**src/rtl/trace_serialiser_if.sv**
```systemverilog
// Byte-stream channel from the trace serialiser to its sink.
// The master drives data/valid; the slave returns ready.
interface trace_serialiser_if;
    logic [7:0] tx_data;
    logic       tx_valid;
    logic       tx_ready;

    modport master (
        output tx_data,
        output tx_valid,
        input  tx_ready
    );

    modport slave (
        input  tx_data,
        input  tx_valid,
        output tx_ready
    );
endinterface

```
**src/rtl/trace_serialiser.sv**
```systemverilog
// Buffers fixed-width trace records and emits each as a frame: header byte,
// record bytes LSB first, XOR checksum; an end marker follows once the source locks.
module trace_serialiser #(
    parameter int unsigned RECORD_BYTES = 12,
    parameter int unsigned FIFO_DEPTH   = 4,
    parameter logic [7:0]  HDR_BYTE     = 8'hA5,
    parameter logic [7:0]  END_BYTE     = 8'h5A
) (
    input  logic                          clk,
    input  logic                          rst,
    input  logic                          trace_valid_i,
    input  logic [RECORD_BYTES*8-1:0]     trace_data_i,
    input  logic                          trace_capture_enable_i,
    input  logic                          lock_i,
    trace_serialiser_if.master            tx,
    output logic [$clog2(FIFO_DEPTH):0]   fifo_level_o,
    output logic [15:0]                   overflow_count_o,
    output logic                          done_o
);

    localparam int unsigned RW = RECORD_BYTES * 8;
    localparam int unsigned PW = (FIFO_DEPTH > 1) ? $clog2(FIFO_DEPTH) : 1;
    localparam int unsigned LW = $clog2(FIFO_DEPTH) + 1;
    localparam int unsigned IW = (RECORD_BYTES > 1) ? $clog2(RECORD_BYTES) : 1;
    localparam logic [IW-1:0] LAST_IDX = IW'(RECORD_BYTES - 1);
    localparam logic [LW-1:0] FULL_LVL = LW'(FIFO_DEPTH);

    typedef enum logic [2:0] {
        ST_IDLE = 3'd0,
        ST_HDR  = 3'd1,
        ST_BODY = 3'd2,
        ST_CSUM = 3'd3,
        ST_END  = 3'd4,
        ST_DONE = 3'd5
    } state_e;

    function automatic logic [7:0] csum_fold(input logic [7:0] acc, input logic [7:0] b);
        return acc ^ b;
    endfunction

    function automatic logic is_tx_state(input state_e s);
        return (s == ST_HDR) || (s == ST_BODY) || (s == ST_CSUM) || (s == ST_END);
    endfunction

    function automatic logic is_capture_state(input state_e s);
        return (s == ST_IDLE) || (s == ST_HDR) || (s == ST_BODY) || (s == ST_CSUM);
    endfunction

    state_e            state_q, state_d;
    logic [RW-1:0]     shift_q, shift_d;
    logic [IW-1:0]     idx_q, idx_d;
    logic [7:0]        csum_q, csum_d;
    logic [PW-1:0]     wr_ptr_q, wr_ptr_d;
    logic [PW-1:0]     rd_ptr_q, rd_ptr_d;
    logic [LW-1:0]     level_q, level_d;
    logic [15:0]       ovf_q, ovf_d;
    logic              lock_seen_q, lock_seen_d;
    logic              done_q, done_d;
    logic [7:0]        tx_data_q, tx_data_d;
    logic              tx_valid_q, tx_valid_d;
    logic [RW-1:0]     mem_q [FIFO_DEPTH];

    logic              attempt_s;
    logic              push_s;
    logic              drop_s;
    logic              pop_s;
    logic              empty_s;
    logic              full_s;
    logic [RW-1:0]     head_s;

    assign empty_s = (level_q == {LW{1'b0}});
    assign full_s  = (level_q == FULL_LVL);
    assign head_s  = mem_q[rd_ptr_q];

    // Record storage; contents are only meaningful below the level count.
    always_ff @(posedge clk) begin
        if (push_s) begin
            mem_q[wr_ptr_q] <= trace_data_i;
        end
    end

    // Buffer bookkeeping: full is judged on the registered level, before any pop.
    always_comb begin
        attempt_s   = trace_valid_i & trace_capture_enable_i & is_capture_state(state_q);
        push_s      = attempt_s & ~full_s;
        drop_s      = attempt_s & full_s;
        wr_ptr_d    = wr_ptr_q;
        rd_ptr_d    = rd_ptr_q;
        ovf_d       = ovf_q;
        lock_seen_d = lock_seen_q | lock_i;
        if (push_s) begin
            wr_ptr_d = wr_ptr_q + PW'(1'b1);
        end else begin
            wr_ptr_d = wr_ptr_q;
        end
        if (pop_s) begin
            rd_ptr_d = rd_ptr_q + PW'(1'b1);
        end else begin
            rd_ptr_d = rd_ptr_q;
        end
        if (drop_s && (ovf_q != 16'hFFFF)) begin
            ovf_d = ovf_q + 16'd1;
        end else begin
            ovf_d = ovf_q;
        end
        level_d = level_q + LW'(push_s) - LW'(pop_s);
    end

    // Frame sequencer next state and datapath; every advance is gated by tx_ready.
    always_comb begin
        state_d = state_q;
        shift_d = shift_q;
        idx_d   = idx_q;
        csum_d  = csum_q;
        done_d  = done_q;
        pop_s   = 1'b0;
        case (state_q)
            ST_IDLE: begin
                if (!empty_s) begin
                    pop_s   = 1'b1;
                    shift_d = head_s;
                    csum_d  = 8'h00;
                    state_d = ST_HDR;
                end else if (lock_seen_q) begin
                    state_d = ST_END;
                end else begin
                    state_d = ST_IDLE;
                end
            end
            ST_HDR: begin
                if (tx.tx_ready) begin
                    idx_d   = {IW{1'b0}};
                    state_d = ST_BODY;
                end else begin
                    state_d = ST_HDR;
                end
            end
            ST_BODY: begin
                if (tx.tx_ready) begin
                    csum_d  = csum_fold(csum_q, shift_q[7:0]);
                    shift_d = {8'h00, shift_q[RW-1:8]};
                    if (idx_q == LAST_IDX) begin
                        state_d = ST_CSUM;
                    end else begin
                        idx_d   = idx_q + IW'(1'b1);
                        state_d = ST_BODY;
                    end
                end else begin
                    state_d = ST_BODY;
                end
            end
            ST_CSUM: begin
                if (tx.tx_ready) begin
                    // Chain straight into the next header so frames run back to back.
                    if (!empty_s) begin
                        pop_s   = 1'b1;
                        shift_d = head_s;
                        csum_d  = 8'h00;
                        state_d = ST_HDR;
                    end else begin
                        state_d = ST_IDLE;
                    end
                end else begin
                    state_d = ST_CSUM;
                end
            end
            ST_END: begin
                if (tx.tx_ready) begin
                    done_d  = 1'b1;
                    state_d = ST_DONE;
                end else begin
                    state_d = ST_END;
                end
            end
            ST_DONE: begin
                state_d = ST_DONE;
            end
            default: begin
                state_d = ST_IDLE;
            end
        endcase
    end

    // Output decode from the upcoming state, so the byte lines come straight off flops.
    always_comb begin
        tx_valid_d = is_tx_state(state_d);
        tx_data_d  = 8'h00;
        case (state_d)
            ST_HDR:  tx_data_d = HDR_BYTE;
            ST_BODY: tx_data_d = shift_d[7:0];
            ST_CSUM: tx_data_d = csum_d;
            ST_END:  tx_data_d = END_BYTE;
            default: tx_data_d = 8'h00;
        endcase
    end

    // State and datapath registers.
    always_ff @(posedge clk) begin
        if (rst) begin
            state_q     <= ST_IDLE;
            shift_q     <= {RW{1'b0}};
            idx_q       <= {IW{1'b0}};
            csum_q      <= 8'h00;
            wr_ptr_q    <= {PW{1'b0}};
            rd_ptr_q    <= {PW{1'b0}};
            level_q     <= {LW{1'b0}};
            ovf_q       <= 16'h0000;
            lock_seen_q <= 1'b0;
            done_q      <= 1'b0;
            tx_data_q   <= 8'h00;
            tx_valid_q  <= 1'b0;
        end else begin
            state_q     <= state_d;
            shift_q     <= shift_d;
            idx_q       <= idx_d;
            csum_q      <= csum_d;
            wr_ptr_q    <= wr_ptr_d;
            rd_ptr_q    <= rd_ptr_d;
            level_q     <= level_d;
            ovf_q       <= ovf_d;
            lock_seen_q <= lock_seen_d;
            done_q      <= done_d;
            tx_data_q   <= tx_data_d;
            tx_valid_q  <= tx_valid_d;
        end
    end

    assign tx.tx_data       = tx_data_q;
    assign tx.tx_valid      = tx_valid_q;
    assign fifo_level_o     = level_q;
    assign overflow_count_o = ovf_q;
    assign done_o           = done_q;

endmodule

```
**src/flat_wrapper.sv**
```systemverilog
// flat-port wrapper written by rule: the top's interface ports become plain ports
module trace_serialiser_flat 
#(
    parameter int unsigned RECORD_BYTES = 12,
    parameter int unsigned FIFO_DEPTH   = 4,
    parameter logic [7:0]  HDR_BYTE     = 8'hA5,
    parameter logic [7:0]  END_BYTE     = 8'h5A
)
  (clk, rst, trace_valid_i, trace_data_i, trace_capture_enable_i, lock_i, fifo_level_o, overflow_count_o, done_o, tx_tx_data, tx_tx_valid, tx_tx_ready);
  trace_serialiser_if tx_i ();
  input  logic clk;
  input  logic rst;
  input  logic trace_valid_i;
  input  logic [RECORD_BYTES*8-1:0] trace_data_i;
  input  logic trace_capture_enable_i;
  input  logic lock_i;
  output logic [$clog2(FIFO_DEPTH):0] fifo_level_o;
  output logic [15:0] overflow_count_o;
  output logic done_o;
  output wire logic [$bits(tx_i.tx_data)-1:0] tx_tx_data;
  output wire logic [$bits(tx_i.tx_valid)-1:0] tx_tx_valid;
  input wire logic [$bits(tx_i.tx_ready)-1:0] tx_tx_ready;
  assign tx_tx_data = tx_i.tx_data;
  assign tx_tx_valid = tx_i.tx_valid;
  assign tx_i.tx_ready = tx_tx_ready;
  trace_serialiser #(.RECORD_BYTES(RECORD_BYTES), .FIFO_DEPTH(FIFO_DEPTH), .HDR_BYTE(HDR_BYTE), .END_BYTE(END_BYTE)) u_core (.clk(clk), .rst(rst), .trace_valid_i(trace_valid_i), .trace_data_i(trace_data_i), .trace_capture_enable_i(trace_capture_enable_i), .lock_i(lock_i), .tx(tx_i), .fifo_level_o(fifo_level_o), .overflow_count_o(overflow_count_o), .done_o(done_o));
endmodule
```
**config.mk**
```make
export PLATFORM = ihp-sg13g2
export DESIGN_NAME = trace_serialiser_flat
export DESIGN_NICKNAME = d
export VERILOG_FILES = /design/src/rtl/trace_serialiser_if.sv /design/src/rtl/trace_serialiser.sv /design/src/flat_wrapper.sv
export SDC_FILE = /design/constraint.sdc
export NUM_CORES = 1
export LEC_CHECK = 0
export BUFFER_PORTS_ARGS = -buffer_cell sg13g2_buf_1
export CORE_MARGIN = 20
export CORE_UTILIZATION = 55
export DETAILED_ROUTE_END_ITERATION = 6
export PLACE_DENSITY_LB_ADDON = 0.3
export SLEW_MARGIN = 20
export SYNTH_ARGS = -nofsm -noshare
export SYNTH_HDL_FRONTEND = slang
export SYNTH_SLANG_ARGS = --single-unit
export TNS_END_PERCENT = 1
```
**constraint.sdc**
```tcl
create_clock -name clk -period 2.5 [get_ports clk]
set_input_delay 0.5 -clock clk [delete_from_list [all_inputs] [get_ports clk]]
set_output_delay 0.5 -clock clk [all_outputs]
set_load 0.02 [all_outputs]
```
==> metrics.csv, run 1 <==
stage;metric;value;unit
run_status;failing checks;max-fanout violations;
synth;Mean Syn Cell Area;26.2;um^2
drt;Metal4 WL;1.27;mm
grt;largest net degree at the start of global routing;17;
timing;Rel. slew slack;0.802;
grt;GRT Overall Usage;0.0944;
floorplanning;io pins;131;
floorplanning;number of core rows;73;
floorplanning;Die Height;322;um
cells_and_area;most frequent cells in the layout;dfrbpq_1 (531), tiehi (531), mux2_1 (397);
synth;register bit total from synthesis;531;
cells_and_area;fillers;3272;
clock_tree;CTS tree;done;
clock_tree;clk buf depth;3;
worst_setup_path;CP Class;reg -> reg;
grt;gr ovfl total;0;
run_status;status;finished with violations;
synth;register area share after synthesis;0.594;
timing;Layout Skew;0.00896;ns
min_path;hold path depth;2;
min_path;worst hold path class;reg -> reg;
synth;Syn. warnings;1;
power_and_ir_drop;Power, Total;0.0258;W
power_and_ir_drop;pwr/cell area;492;nW/um^2
drt;DRC;0;
drt;DRT Metal2 WL;41.3;mm
clock_tree;# Post-CTS Setup Buffers;0;
synth;Distinct cells, synth;37;
place;dpl cell area;48000;um^2
timing;Worst-Margin Slew;0.497;ns
clock_tree;# resized after CTS;0;
place;post-detail-place hpwl;56.5;mm
worst_setup_path;Critical Path End Type;register;
cells_and_area;NumNets Final;2564;
clock_tree;CTS root buffer;buf_16;
floorplanning;core area;77700;um^2
timing;Max Fclk;526;MHz
floorplanning;die area;104000;um^2
grt;initial antenna violation count;0;
worst_setup_path;Max FO, Critical Path;8;
synth;dominant cells by area after synthesis;dfrbpq_1 (59%), mux2_1 (16%), mux4_1 (8.4%);
timing;max-fanout violation count;1;
floorplanning;die outline width;322;um
floorplanning;Tapcell Cnt;0;
place;# placed instances;2376;
min_path;Hold Path Sink;u_core.shift_q[36];
cells_and_area;fraction of layout cells with a size suffix above 1;0.0618;
cells_and_area;ANT cells;0;
cells_and_area;area of the multi-input gates;15400;um^2
worst_setup_path;worst-case reg-to-reg path depth;8;
timing;setup TNS;0;ns
timing;Setup violations, final;0;
power_and_ir_drop;peak supply drop;0.0212;V
timing;post-layout min period;1.90;ns
drt;Highest Signal Layer;Metal4;
worst_setup_path;Worst Path Required;2.69;ns
worst_setup_path;RR Endpoint;u_core.shift_q[86];
synth;Yosys top cell by area;dfrbpq_1;
timing;Slew Limit Fails;0;
drt;post-detailed-route via-to-cell ratio;5.92;
drt;Pre-Repair DR Iteration Count;5;
cells_and_area;Area growth syn-to-layout;19.7;%
synth;Mapped Cells;1668;
floorplanning;Initial Util;0.563;
place;IO Port Bufs;130;
timing;Tcrit/Tclk final;0.760;
run;max-cap violations;0;
worst_setup_path;Data arrival, critical path;2.09;ns
drt;WL Metal3;32.5;mm
clock_tree;CTS HTree Levels;4;
drt;Avg WL per Cell;30.3;um
synth;Mapped Area;43800;um^2
worst_setup_path;startpoint types;register;
clock_tree;CTS buffer count;84;
worst_setup_path;R2R setup slack;0.60;ns
timing;hold_ws;0.294;ns
drt;Detailed Route Iter0 Violations;713;
place;GPL Wtd Cong;0.488;
timing;RSZ-0062 raised after global routing;false;
clock_tree;CTS Sinks;531;
drt;DRT Wirelength;75.1;mm
timing;Final Hold Viols;0;
cells_and_area;final std cells w/o fill;2474;
cells_and_area;final instance area;52400;um^2
min_path;Hold Startpoint;u_core.shift_q[36];
cells_and_area;Reg area;26000;um^2
drt;antenna viol nets, final;0;
power_and_ir_drop;total leakage power;1980;nW
worst_setup_path;Critical R2R Launch;u_core.state_q[1];
clock_tree;CTS Hold Bufs;0;
clock_tree;Clock Latency Late Sink;0.32;ns
grt;first-pass GRT wire length;116;mm
synth;Yosys top cell area share;0.594;
drt;via count;14700;
clock_tree;Reg clk slew, reported paths;0.02;ns
grt;vias in the first global route;16000;
-- metal layers --
layer | GRT usage | vias to the layer above
Metal5 | 0 | -
Metal4 | 0.000330 | 0
Metal3 | 0.149 | 223
Metal2 | 0.237 | 6729
Metal1 | - | 7706
-- Yosys cell counts --
| library cell | n |
|---|---|
| tiehi | 1 |
| o21ai_1 | 26 |
| or4_1 | 2 |
| and3_1 | 2 |
| nor3_2 | 4 |
| nand3b_1 | 13 |
| nand4_1 | 5 |
| and2_1 | 3 |
| nor2b_1 | 12 |
| inv_1 | 15 |
| a21oi_2 | 3 |
| mux2_1 | 397 |
| buf_16 | 6 |
| or2_1 | 4 |
| xnor2_1 | 8 |
| nor2_2 | 1 |
| nand2b_1 | 10 |
| nor3_1 | 8 |
| dfrbpq_1 | 531 |
| nand2_1 | 104 |
| a22oi_1 | 92 |
| or3_1 | 3 |
| a21o_1 | 7 |
| nand2_2 | 2 |
| nor4_1 | 1 |
| nand3_1 | 9 |
| buf_1 | 34 |
| buf_4 | 30 |
| nor4_2 | 1 |
| a221oi_1 | 6 |
| nor2_1 | 49 |
| mux4_1 | 96 |
| buf_8 | 40 |
| xor2_1 | 10 |
| buf_2 | 39 |
| and4_1 | 1 |
| a21oi_1 | 93 |
-- per-stage QoR --
step | worst slack, ns | utilization
floorplan | 0.983 | -
global placement | 0.433 | 0.617
detailed placement | 0.341 | 0.617
CTS | 0.585 | 0.674
global route | 0.390 | 0.674
finish | 0.600 | 0.674
-- worst max-delay path, stage by stage, from the launching register on --
cell and delay [ns]:
dfrbpq_1 0.22, buf_1 0.15, nand3_1 0.12, a221oi_1 0.45
buf_2 0.25, buf_2 0.17, buf_1 0.19, a22oi_1 0.11
a21oi_1 0.12
-- sequential cells by signal, summed over array words and instances (netlist names), named ones only --
| signal | cells |
|---|---|
| u_core.mem_q | 384 |
| u_core.shift_q | 96 |
| u_core.overflow_count_o | 16 |
| u_core.csum_q | 8 |
| u_core.tx.tx_data | 8 |
| u_core.idx_q | 4 |
| u_core.fifo_level_o | 3 |
| u_core.state_q | 3 |
| u_core.rd_ptr_q | 2 |
| u_core.wr_ptr_q | 2 |
| u_core.done_o | 1 |
| u_core.lock_seen_q | 1 |
| u_core.tx.tx_valid | 1 |
-- cells by family (layout without fill, tap and decap cells) --
kind of cell	after synthesis	count (layout)	share of synthesized area
DFF	531	531	0.594
and+or+nand+nor	234	234	0.0454
buffers and inverters	164	440	0.0533
other	1	531	0.000166
muxes	493	493	0.248
xor gates and xnor gates	18	18	0.00597
AOI/OAI and AO/OA	227	227	0.0525
-- where the power goes --
group | switching, W | internal, W
Combinational | 0.00122 | 0.00173
Clock | 0.00264 | 0.00568
Sequential | 0.000627 | 0.0139
-- final cells by class --
class,instances,area share
Inverter,15,0.00156
Tie cell,531,0.0735
Timing Repair Buffer,327,0.0496
Multi-Input combinational cell,972,0.294
Clock buffer,98,0.0848
Sequential cell,531,0.496
-- how the worst max path moves through the flow --
stage | from | to | slack, ns | depth (start not counted)
final | u_core.state_q[1] | u_core.shift_q[86] | 0.60 | 8
after global routing | u_core.state_q[1] | u_core.shift_q[80] | 0.39 | 9
after CTS | u_core.state_q[1] | u_core.shift_q[86] | 0.58 | 8
after detailed placement | tx_tx_ready | u_core.shift_q[91] | 0.34 | 8
after global placement | tx_tx_ready | u_core.shift_q[71] | 0.43 | 8
after floorplan | tx_tx_ready | u_core.tx.tx_data[3] | 0.98 | 10
Note: power is estimated with default switching activity, not from simulation.
==> run 2: changes to the inputs <==
CORE_UTILIZATION = 54   (was 55)
clock period = 1.65 ns   (was 2.5 ns; I/O delays follow)
==> metrics.csv, run 2 (synthesized netlist as in run 1, its figures left out) <==
stage;metric;value;unit;change
clock_tree;CTS Hold Bufs;0;;unchanged
timing;Final Hold Viols;0;;unchanged
clock_tree;Clock Latency Late Sink;0.33;ns;was 0.32 ns
drt;Avg WL per Cell;29.8;um;was 30.3 um
floorplanning;die area;105000;um^2;was 104,000 um^2
worst_setup_path;CP max-delay cell;dfrbpq_1;;was a221oi_1
drt;DRC;0;;unchanged
grt;GRT Overall Usage;0.0914;;was 0.0944
worst_setup_path;CP Cell Sequence;nand3b_1 -> buf_1 -> buf_1 -> nand3b_1 -> nand3b_1 -> o21ai_1 -> mux2_1 -> a21o_1;;was buf_1 -> nand3_1 -> a221oi_1 -> buf_2 -> buf_2 -> buf_1 -> a22oi_1 -> a21oi_1
drt;Pre-Repair DR Iteration Count;4;;was 5
floorplanning;core area;79500;um^2;was 77,700 um^2
power_and_ir_drop;Pint;0.0324;W;was 0.0213 W
cells_and_area;final instance area;53200;um^2;was 52,400 um^2
floorplanning;io pins;131;;unchanged
grt;largest net degree at the start of global routing;17;;unchanged
run_status;failing checks;max-fanout violations;;unchanged
worst_setup_path;CP dominant cell by count;nand3b_1;;
cells_and_area;fin util;0.669;;was 0.674
worst_setup_path;Max FO, Critical Path;8;;unchanged
drt;DRT Wirelength;74.5;mm;was 75.1 mm
clock_tree;CTS Sinks;531;;unchanged
timing;RSZ-0062 raised after global routing;false;;unchanged
place;GPL Wtd Cong;0.512;;was 0.488
place;IO Port Bufs;130;;unchanged
timing;Worst-Margin Slew;0.289;ns;was 0.497 ns
grt;initial antenna violation count;0;;unchanged
timing;post-layout min period;1.52;ns;was 1.90 ns
place;dpl cell area;48700;um^2;was 48,000 um^2
grt;first-pass GRT wire length;115;mm;was 116 mm
clock_tree;clk buf depth;3;;unchanged
worst_setup_path;startpoint types;register;;unchanged
timing;Slew Limit Fails;0;;unchanged
clock_tree;CTS root buffer;buf_16;;unchanged
power_and_ir_drop;pwr/cell area;736;nW/um^2;was 492 nW/um^2
power_and_ir_drop;total leakage power;2050;nW;was 1980 nW
power_and_ir_drop;Seq pwr share;0.561;;was 0.562
clock_tree;CTS tree;done;;unchanged
floorplanning;Die Height;325;um;was 322 um
timing;Tcrit/Tclk final;0.923;;was 0.760
run;max-cap violations;0;;unchanged
cells_and_area;fraction of layout cells with a size suffix above 1;0.0852;;was 0.0618
drt;Detailed Route Iter0 Violations;649;;was 713
timing;Rel. slew slack;0.885;;was 0.802
floorplanning;Tapcell Cnt;0;;unchanged
cells_and_area;most frequent cells in the layout;dfrbpq_1 (531), tiehi (531), mux2_1 (397);;unchanged
power_and_ir_drop;clock share of power;0.321;;was 0.323
cells_and_area;Area growth syn-to-layout;21.5;%;was 19.7%
timing;Setup violations, final;0;;unchanged
drt;antenna viol nets, final;0;;unchanged
place;post-detail-place hpwl;56.2;mm;was 56.5 mm
run_status;status;finished with violations;;unchanged
power_and_ir_drop;peak supply drop;0.0325;V;was 0.0212 V
cells_and_area;number of flip-flops in the largest register;384;;unchanged
cells_and_area;ANT cells;0;;unchanged
worst_setup_path;Critical Path End Type;register;;unchanged
worst_setup_path;CP peak stage delay;0.26;ns;was 0.45 ns
power_and_ir_drop;switch share;0.174;;about the same
drt;post-detailed-route via-to-cell ratio;5.89;;was 5.92
min_path;worst hold path class;in -> reg;;was reg -> reg
timing;max-fanout violation count;1;;unchanged
clock_tree;CTS HTree Levels;4;;unchanged
clock_tree;Reg clk slew, reported paths;0.02;ns;about the same
floorplanning;Initial Util;0.551;;was 0.563
timing;Layout Skew;0.0158;ns;was 0.00896 ns
grt;gr ovfl total;0;;unchanged
power_and_ir_drop;Psw;0.00680;W;was 0.00449 W
clock_tree;CTS buffer count;84;;unchanged
worst_setup_path;Data arrival, critical path;1.73;ns;was 2.09 ns
worst_setup_path;CP Class;reg -> reg;;unchanged
timing;Max Fclk;657;MHz;was 526 MHz
floorplanning;number of core rows;74;;was 73
cells_and_area;most flop-heavy register;u_core.mem_q;;unchanged
power_and_ir_drop;Comb pwr share;0.118;;was 0.114
drt;via count;14700;;about the same
worst_setup_path;Worst Path Required;1.86;ns;was 2.69 ns
grt;vias in the first global route;15900;;was 16,000
floorplanning;die outline width;325;um;was 322 um
cells_and_area;NumNets Final;2590;;was 2,564
## run 2: cell count changes in the layout (fill, tap and decap cells not counted), sizes merged
cell  delta
buf     +26
## run 2: final cells by class
| type | instances | area (um^2) |
|---|---|---|
| inverter | 15 | 81.6 |
| sequential | 531 | 26000 |
| clock buffer | 98 | 4450 |
| tie | 531 | 3850 |
| timing repair buffer | 353 | 3370 |
| fill | 3418 | 26300 |
| multi-input combinational | 972 | 15400 |
## run 2: timing repair
action | in CTS | in global routing
endpoints found under the setup margin | 0 | 38
setup buffers | 0 | 3
gates resized for setup | 0 | 6
endpoints found under the hold margin | 0 | 0
## run 2: power groups by stage
| stage | clock network, W | logic, W | registers, W |
|---|---|---|---|
| floorplan | 0 | 0.00367 | 0.0217 |
| CTS | 0.0127 | 0.00462 | 0.0220 |
| detailed placement | 0 | 0.00455 | 0.0221 |
| finish | 0.0126 | 0.00463 | 0.0220 |
| global placement | 0 | 0.00446 | 0.0220 |
| global route | 0.0131 | 0.00499 | 0.0221 |
## run 2: path summary, 6_finish.rpt
kind / cells after the start / start / slack (ns) / endpoint
setup / recovery: 8 / u_core.state_q[1] / 0.13 / u_core.tx.tx_data[3]
hold / removal: 2 / rst / 0.19 / u_core.state_q[2]
setup reg to reg: 8 / u_core.state_q[1] / 0.13 / u_core.tx.tx_data[3]
hold reg to reg: 2 / u_core.shift_q[71] / 0.29 / u_core.shift_q[71]
## run 2: layer usage
metal	routed length [um]	track usage	vias to the layer above
Metal5	7	0	-
Metal4	1280	0.000642	2
Metal3	33100	0.146	235
Metal2	40100	0.226	6724
Metal1	-	-	7762
## run 2: stage by stage
stage | hold slack, ns | cells | total power [W] | worst slack [ns] | TNS (ns)
floorplan | 0.273 | 2198 | 0.0254 | 0.303 | 0
detailed placement | 0.291 | 2399 | 0.0267 | -0.0638 | -0.743
global placement | 0.283 | 2398 | 0.0265 | -0.0429 | -0.145
CTS | 0.107 | 2497 | 0.0393 | 0.0344 | 0
global route | 0.123 | 2500 | 0.0403 | 0.0115 | 0
finish | 0.186 | 2500 | 0.0392 | 0.127 | 0
## run 2: critical path: cells and delay by family (launching register included)
family / cells / cell delay, ns
mux: 1 / 0.16
buf+inv: 2 / 0.31
flops: 1 / 0.26
simple gates: 3 / 0.47
compound gates: 2 / 0.20
==> run 3: changes to the inputs <==
CORE_UTILIZATION = 55   (was 54)
clock period = 1.5 ns   (was 1.65 ns; I/O delays follow)
==> metrics.csv, run 3 (synthesized netlist as in run 1, its figures left out) <==
stage;metric;value;unit;change
timing;Slew Limit Fails;0;;unchanged
worst_setup_path;Max FO, Critical Path;7;;was 8
timing;max-fanout violation count;1;;unchanged
floorplanning;number of core rows;73;;was 74
cells_and_area;Area growth syn-to-layout;22.8;%;was 21.5%
cells_and_area;fin util;0.691;;was 0.669
power_and_ir_drop;Seq pwr share;0.558;;was 0.561
floorplanning;Initial Util;0.563;;was 0.551
timing;Max Fclk;685;MHz;was 657 MHz
timing;RSZ-0062 raised after global routing;true;;was false
clock_tree;clk buf depth;3;;unchanged
drt;DRT Wirelength;76.4;mm;was 74.5 mm
floorplanning;die outline width;322;um;was 325 um
grt;first-pass GRT wire length;118;mm;was 115 mm
timing;Layout Skew;0.00767;ns;was 0.0158 ns
drt;antenna viol nets, final;0;;unchanged
cells_and_area;fraction of layout cells with a size suffix above 1;0.101;;was 0.0852
timing;Final Hold Viols;0;;unchanged
clock_tree;CTS tree;done;;unchanged
timing;Tcrit/Tclk final;0.973;;was 0.923
floorplanning;Tapcell Cnt;0;;unchanged
clock_tree;CTS root buffer;buf_16;;unchanged
grt;vias in the first global route;16200;;was 15,900
worst_setup_path;CP Cell Sequence;or2_1 -> a221oi_1 -> buf_2 -> buf_8 -> buf_8 -> a221oi_1 -> mux2_1 -> o21ai_1;;was nand3b_1 -> buf_1 -> buf_1 -> nand3b_1 -> nand3b_1 -> o21ai_1 -> mux2_1 -> a21o_1
place;GPL Wtd Cong;0.487;;was 0.512
cells_and_area;commonest non-fill, non-tap cell in the layout;tiehi;;
cells_and_area;NumNets Final;2600;;was 2,590
cells_and_area;number of flip-flops in the largest register;384;;unchanged
clock_tree;CTS Sinks;531;;unchanged
timing;Worst-Margin Slew;0.282;ns;was 0.289 ns
drt;Avg WL per Cell;30.5;um;was 29.8 um
worst_setup_path;CP peak stage delay;0.23;ns;was 0.26 ns
power_and_ir_drop;clock share of power;0.320;;was 0.321
worst_setup_path;critical path's top delay family;compound AO/OA/AOI/OAI gates;;was simple AND/OR/NAND/NOR gates
worst_setup_path;startpoint types;register;;unchanged
clock_tree;Clock Latency Late Sink;0.32;ns;was 0.33 ns
grt;gr ovfl total;0;;unchanged
clock_tree;CTS Hold Bufs;0;;unchanged
worst_setup_path;CP max-delay cell;a221oi_1;;was dfrbpq_1
cells_and_area;ANT cells;0;;unchanged
drt;DRC;0;;unchanged
place;post-detail-place hpwl;57.5;mm;was 56.2 mm
floorplanning;Die Height;322;um;was 325 um
power_and_ir_drop;total leakage power;1940;nW;was 2050 nW
floorplanning;die area;104000;um^2;was 105,000 um^2
cells_and_area;most flop-heavy register;u_core.mem_q;;unchanged
floorplanning;core area;77700;um^2;was 79,500 um^2
drt;Pre-Repair DR Iteration Count;5;;was 4
clock_tree;CTS HTree Levels;4;;unchanged
cells_and_area;most frequent cells in the layout;tiehi (531), dfrbpq_1 (530), mux2_1 (397);;was dfrbpq_1 (531), tiehi (531), mux2_1 (397)
grt;GRT Overall Usage;0.0960;;was 0.0914
worst_setup_path;Critical Path End Type;register;;unchanged
run_status;failing checks;max-fanout violations;;unchanged
run_status;status;finished with violations;;unchanged
floorplanning;io pins;131;;unchanged
place;IO Port Bufs;130;;unchanged
power_and_ir_drop;Comb pwr share;0.122;;was 0.118
power_and_ir_drop;pwr/cell area;805;nW/um^2;was 736 nW/um^2
worst_setup_path;CP Class;reg -> reg;;unchanged
timing;post-layout min period;1.46;ns;was 1.52 ns
power_and_ir_drop;peak supply drop;0.0182;V;was 0.0325 V
drt;Detailed Route Iter0 Violations;659;;was 649
worst_setup_path;Data arrival, critical path;1.65;ns;was 1.73 ns
power_and_ir_drop;Psw;0.00754;W;was 0.00680 W
timing;Setup violations, final;0;;unchanged
drt;post-detailed-route via-to-cell ratio;5.91;;was 5.89
grt;largest net degree at the start of global routing;17;;unchanged
worst_setup_path;Buf+Inv Stages, Crit Path;3;;was 2
timing;Rel. slew slack;0.887;;was 0.885
power_and_ir_drop;Power, Total;0.0433;W;was 0.0392 W
drt;via count;14800;;was 14,700
min_path;worst hold path class;in -> reg;;unchanged
run;max-cap violations;0;;unchanged
clock_tree;Reg clk slew, reported paths;0.03;ns;was 0.02 ns
grt;initial antenna violation count;0;;unchanged
clock_tree;CTS buffer count;84;;unchanged
power_and_ir_drop;Pint;0.0357;W;was 0.0324 W
power_and_ir_drop;switch share;0.174;;about the same
worst_setup_path;Worst Path Required;1.69;ns;was 1.86 ns
-- run 3: worst paths after layout --
check	start	endpoint	slack [ns]	cells after the start
min reg2reg	u_core.shift_q[34]	u_core.shift_q[34]	0.29	2
max	u_core.state_q[0]	u_core.tx.tx_data[5]	0.04	8
max reg2reg	u_core.state_q[0]	u_core.tx.tx_data[5]	0.04	8
min	lock_i	u_core.lock_seen_q	0.20	3
-- run 3: per-stage QoR --
step | hold WS [ns] | setup TNS [ns] | worst slack, ns | cells | instance area [um^2]
6_report | 0.202 | 0 | 0.0404 | 2510 | 53800
5_1_grt | 0.167 | -0.0170 | -0.0170 | 2510 | 53800
4_1_cts | 0.155 | 0 | 0.0117 | 2510 | 53700
3_5_place_dp | 0.284 | -14.46 | -0.167 | 2411 | 49300
3_3_place_gp | 0.282 | -11.55 | -0.156 | 2409 | 49300
2_1_floorplan | 0.273 | 0 | 0.183 | 2198 | 47600
-- run 3: layout make-up --
class,instances,area (um^2)
clock buffers,98,4450
flip-flops and latches,531,26000
repair buffers,363,3950
tie cells,531,3850
fillers,3185,24000
multi-input cells,972,15400
inverters,15,81.6
-- run 3: power groups by stage --
stage | logic, W | registers (W) | clock network, W
2_1_floorplan | 0.00404 | 0.0239 | 0
3_3_place_gp | 0.00511 | 0.0242 | 0
3_5_place_dp | 0.00522 | 0.0243 | 0
4_1_cts | 0.00530 | 0.0242 | 0.0139
5_1_grt | 0.00570 | 0.0243 | 0.0144
6_report | 0.00530 | 0.0241 | 0.0139
-- run 3: worst register-to-register path, stage by stage (launching register included) --
cell and delay, ns:
dfrbpq_1 0.21, or2_1 0.16, a221oi_1 0.23, buf_2 0.17
buf_8 0.10, buf_8 0.08, a221oi_1 0.11, mux2_1 0.17
o21ai_1 0.10
-- run 3: repair_timing --
item / 4_1_cts / 5_1_grt
pin swaps: 1 / 4
endpoints found under the hold margin: 0 / 0
gates resized for setup: 0 / 8
setup buffers: 1 / 0
setup endpoints to repair: 58 / 34
-- run 3: routing by layer --
layer	up-vias	wire, um	track usage
Metal5	-	0	0
Metal4	0	1900	0.00144
Metal3	240	33200	0.152
Metal2	6830	41400	0.240
Metal1	7765	-	-
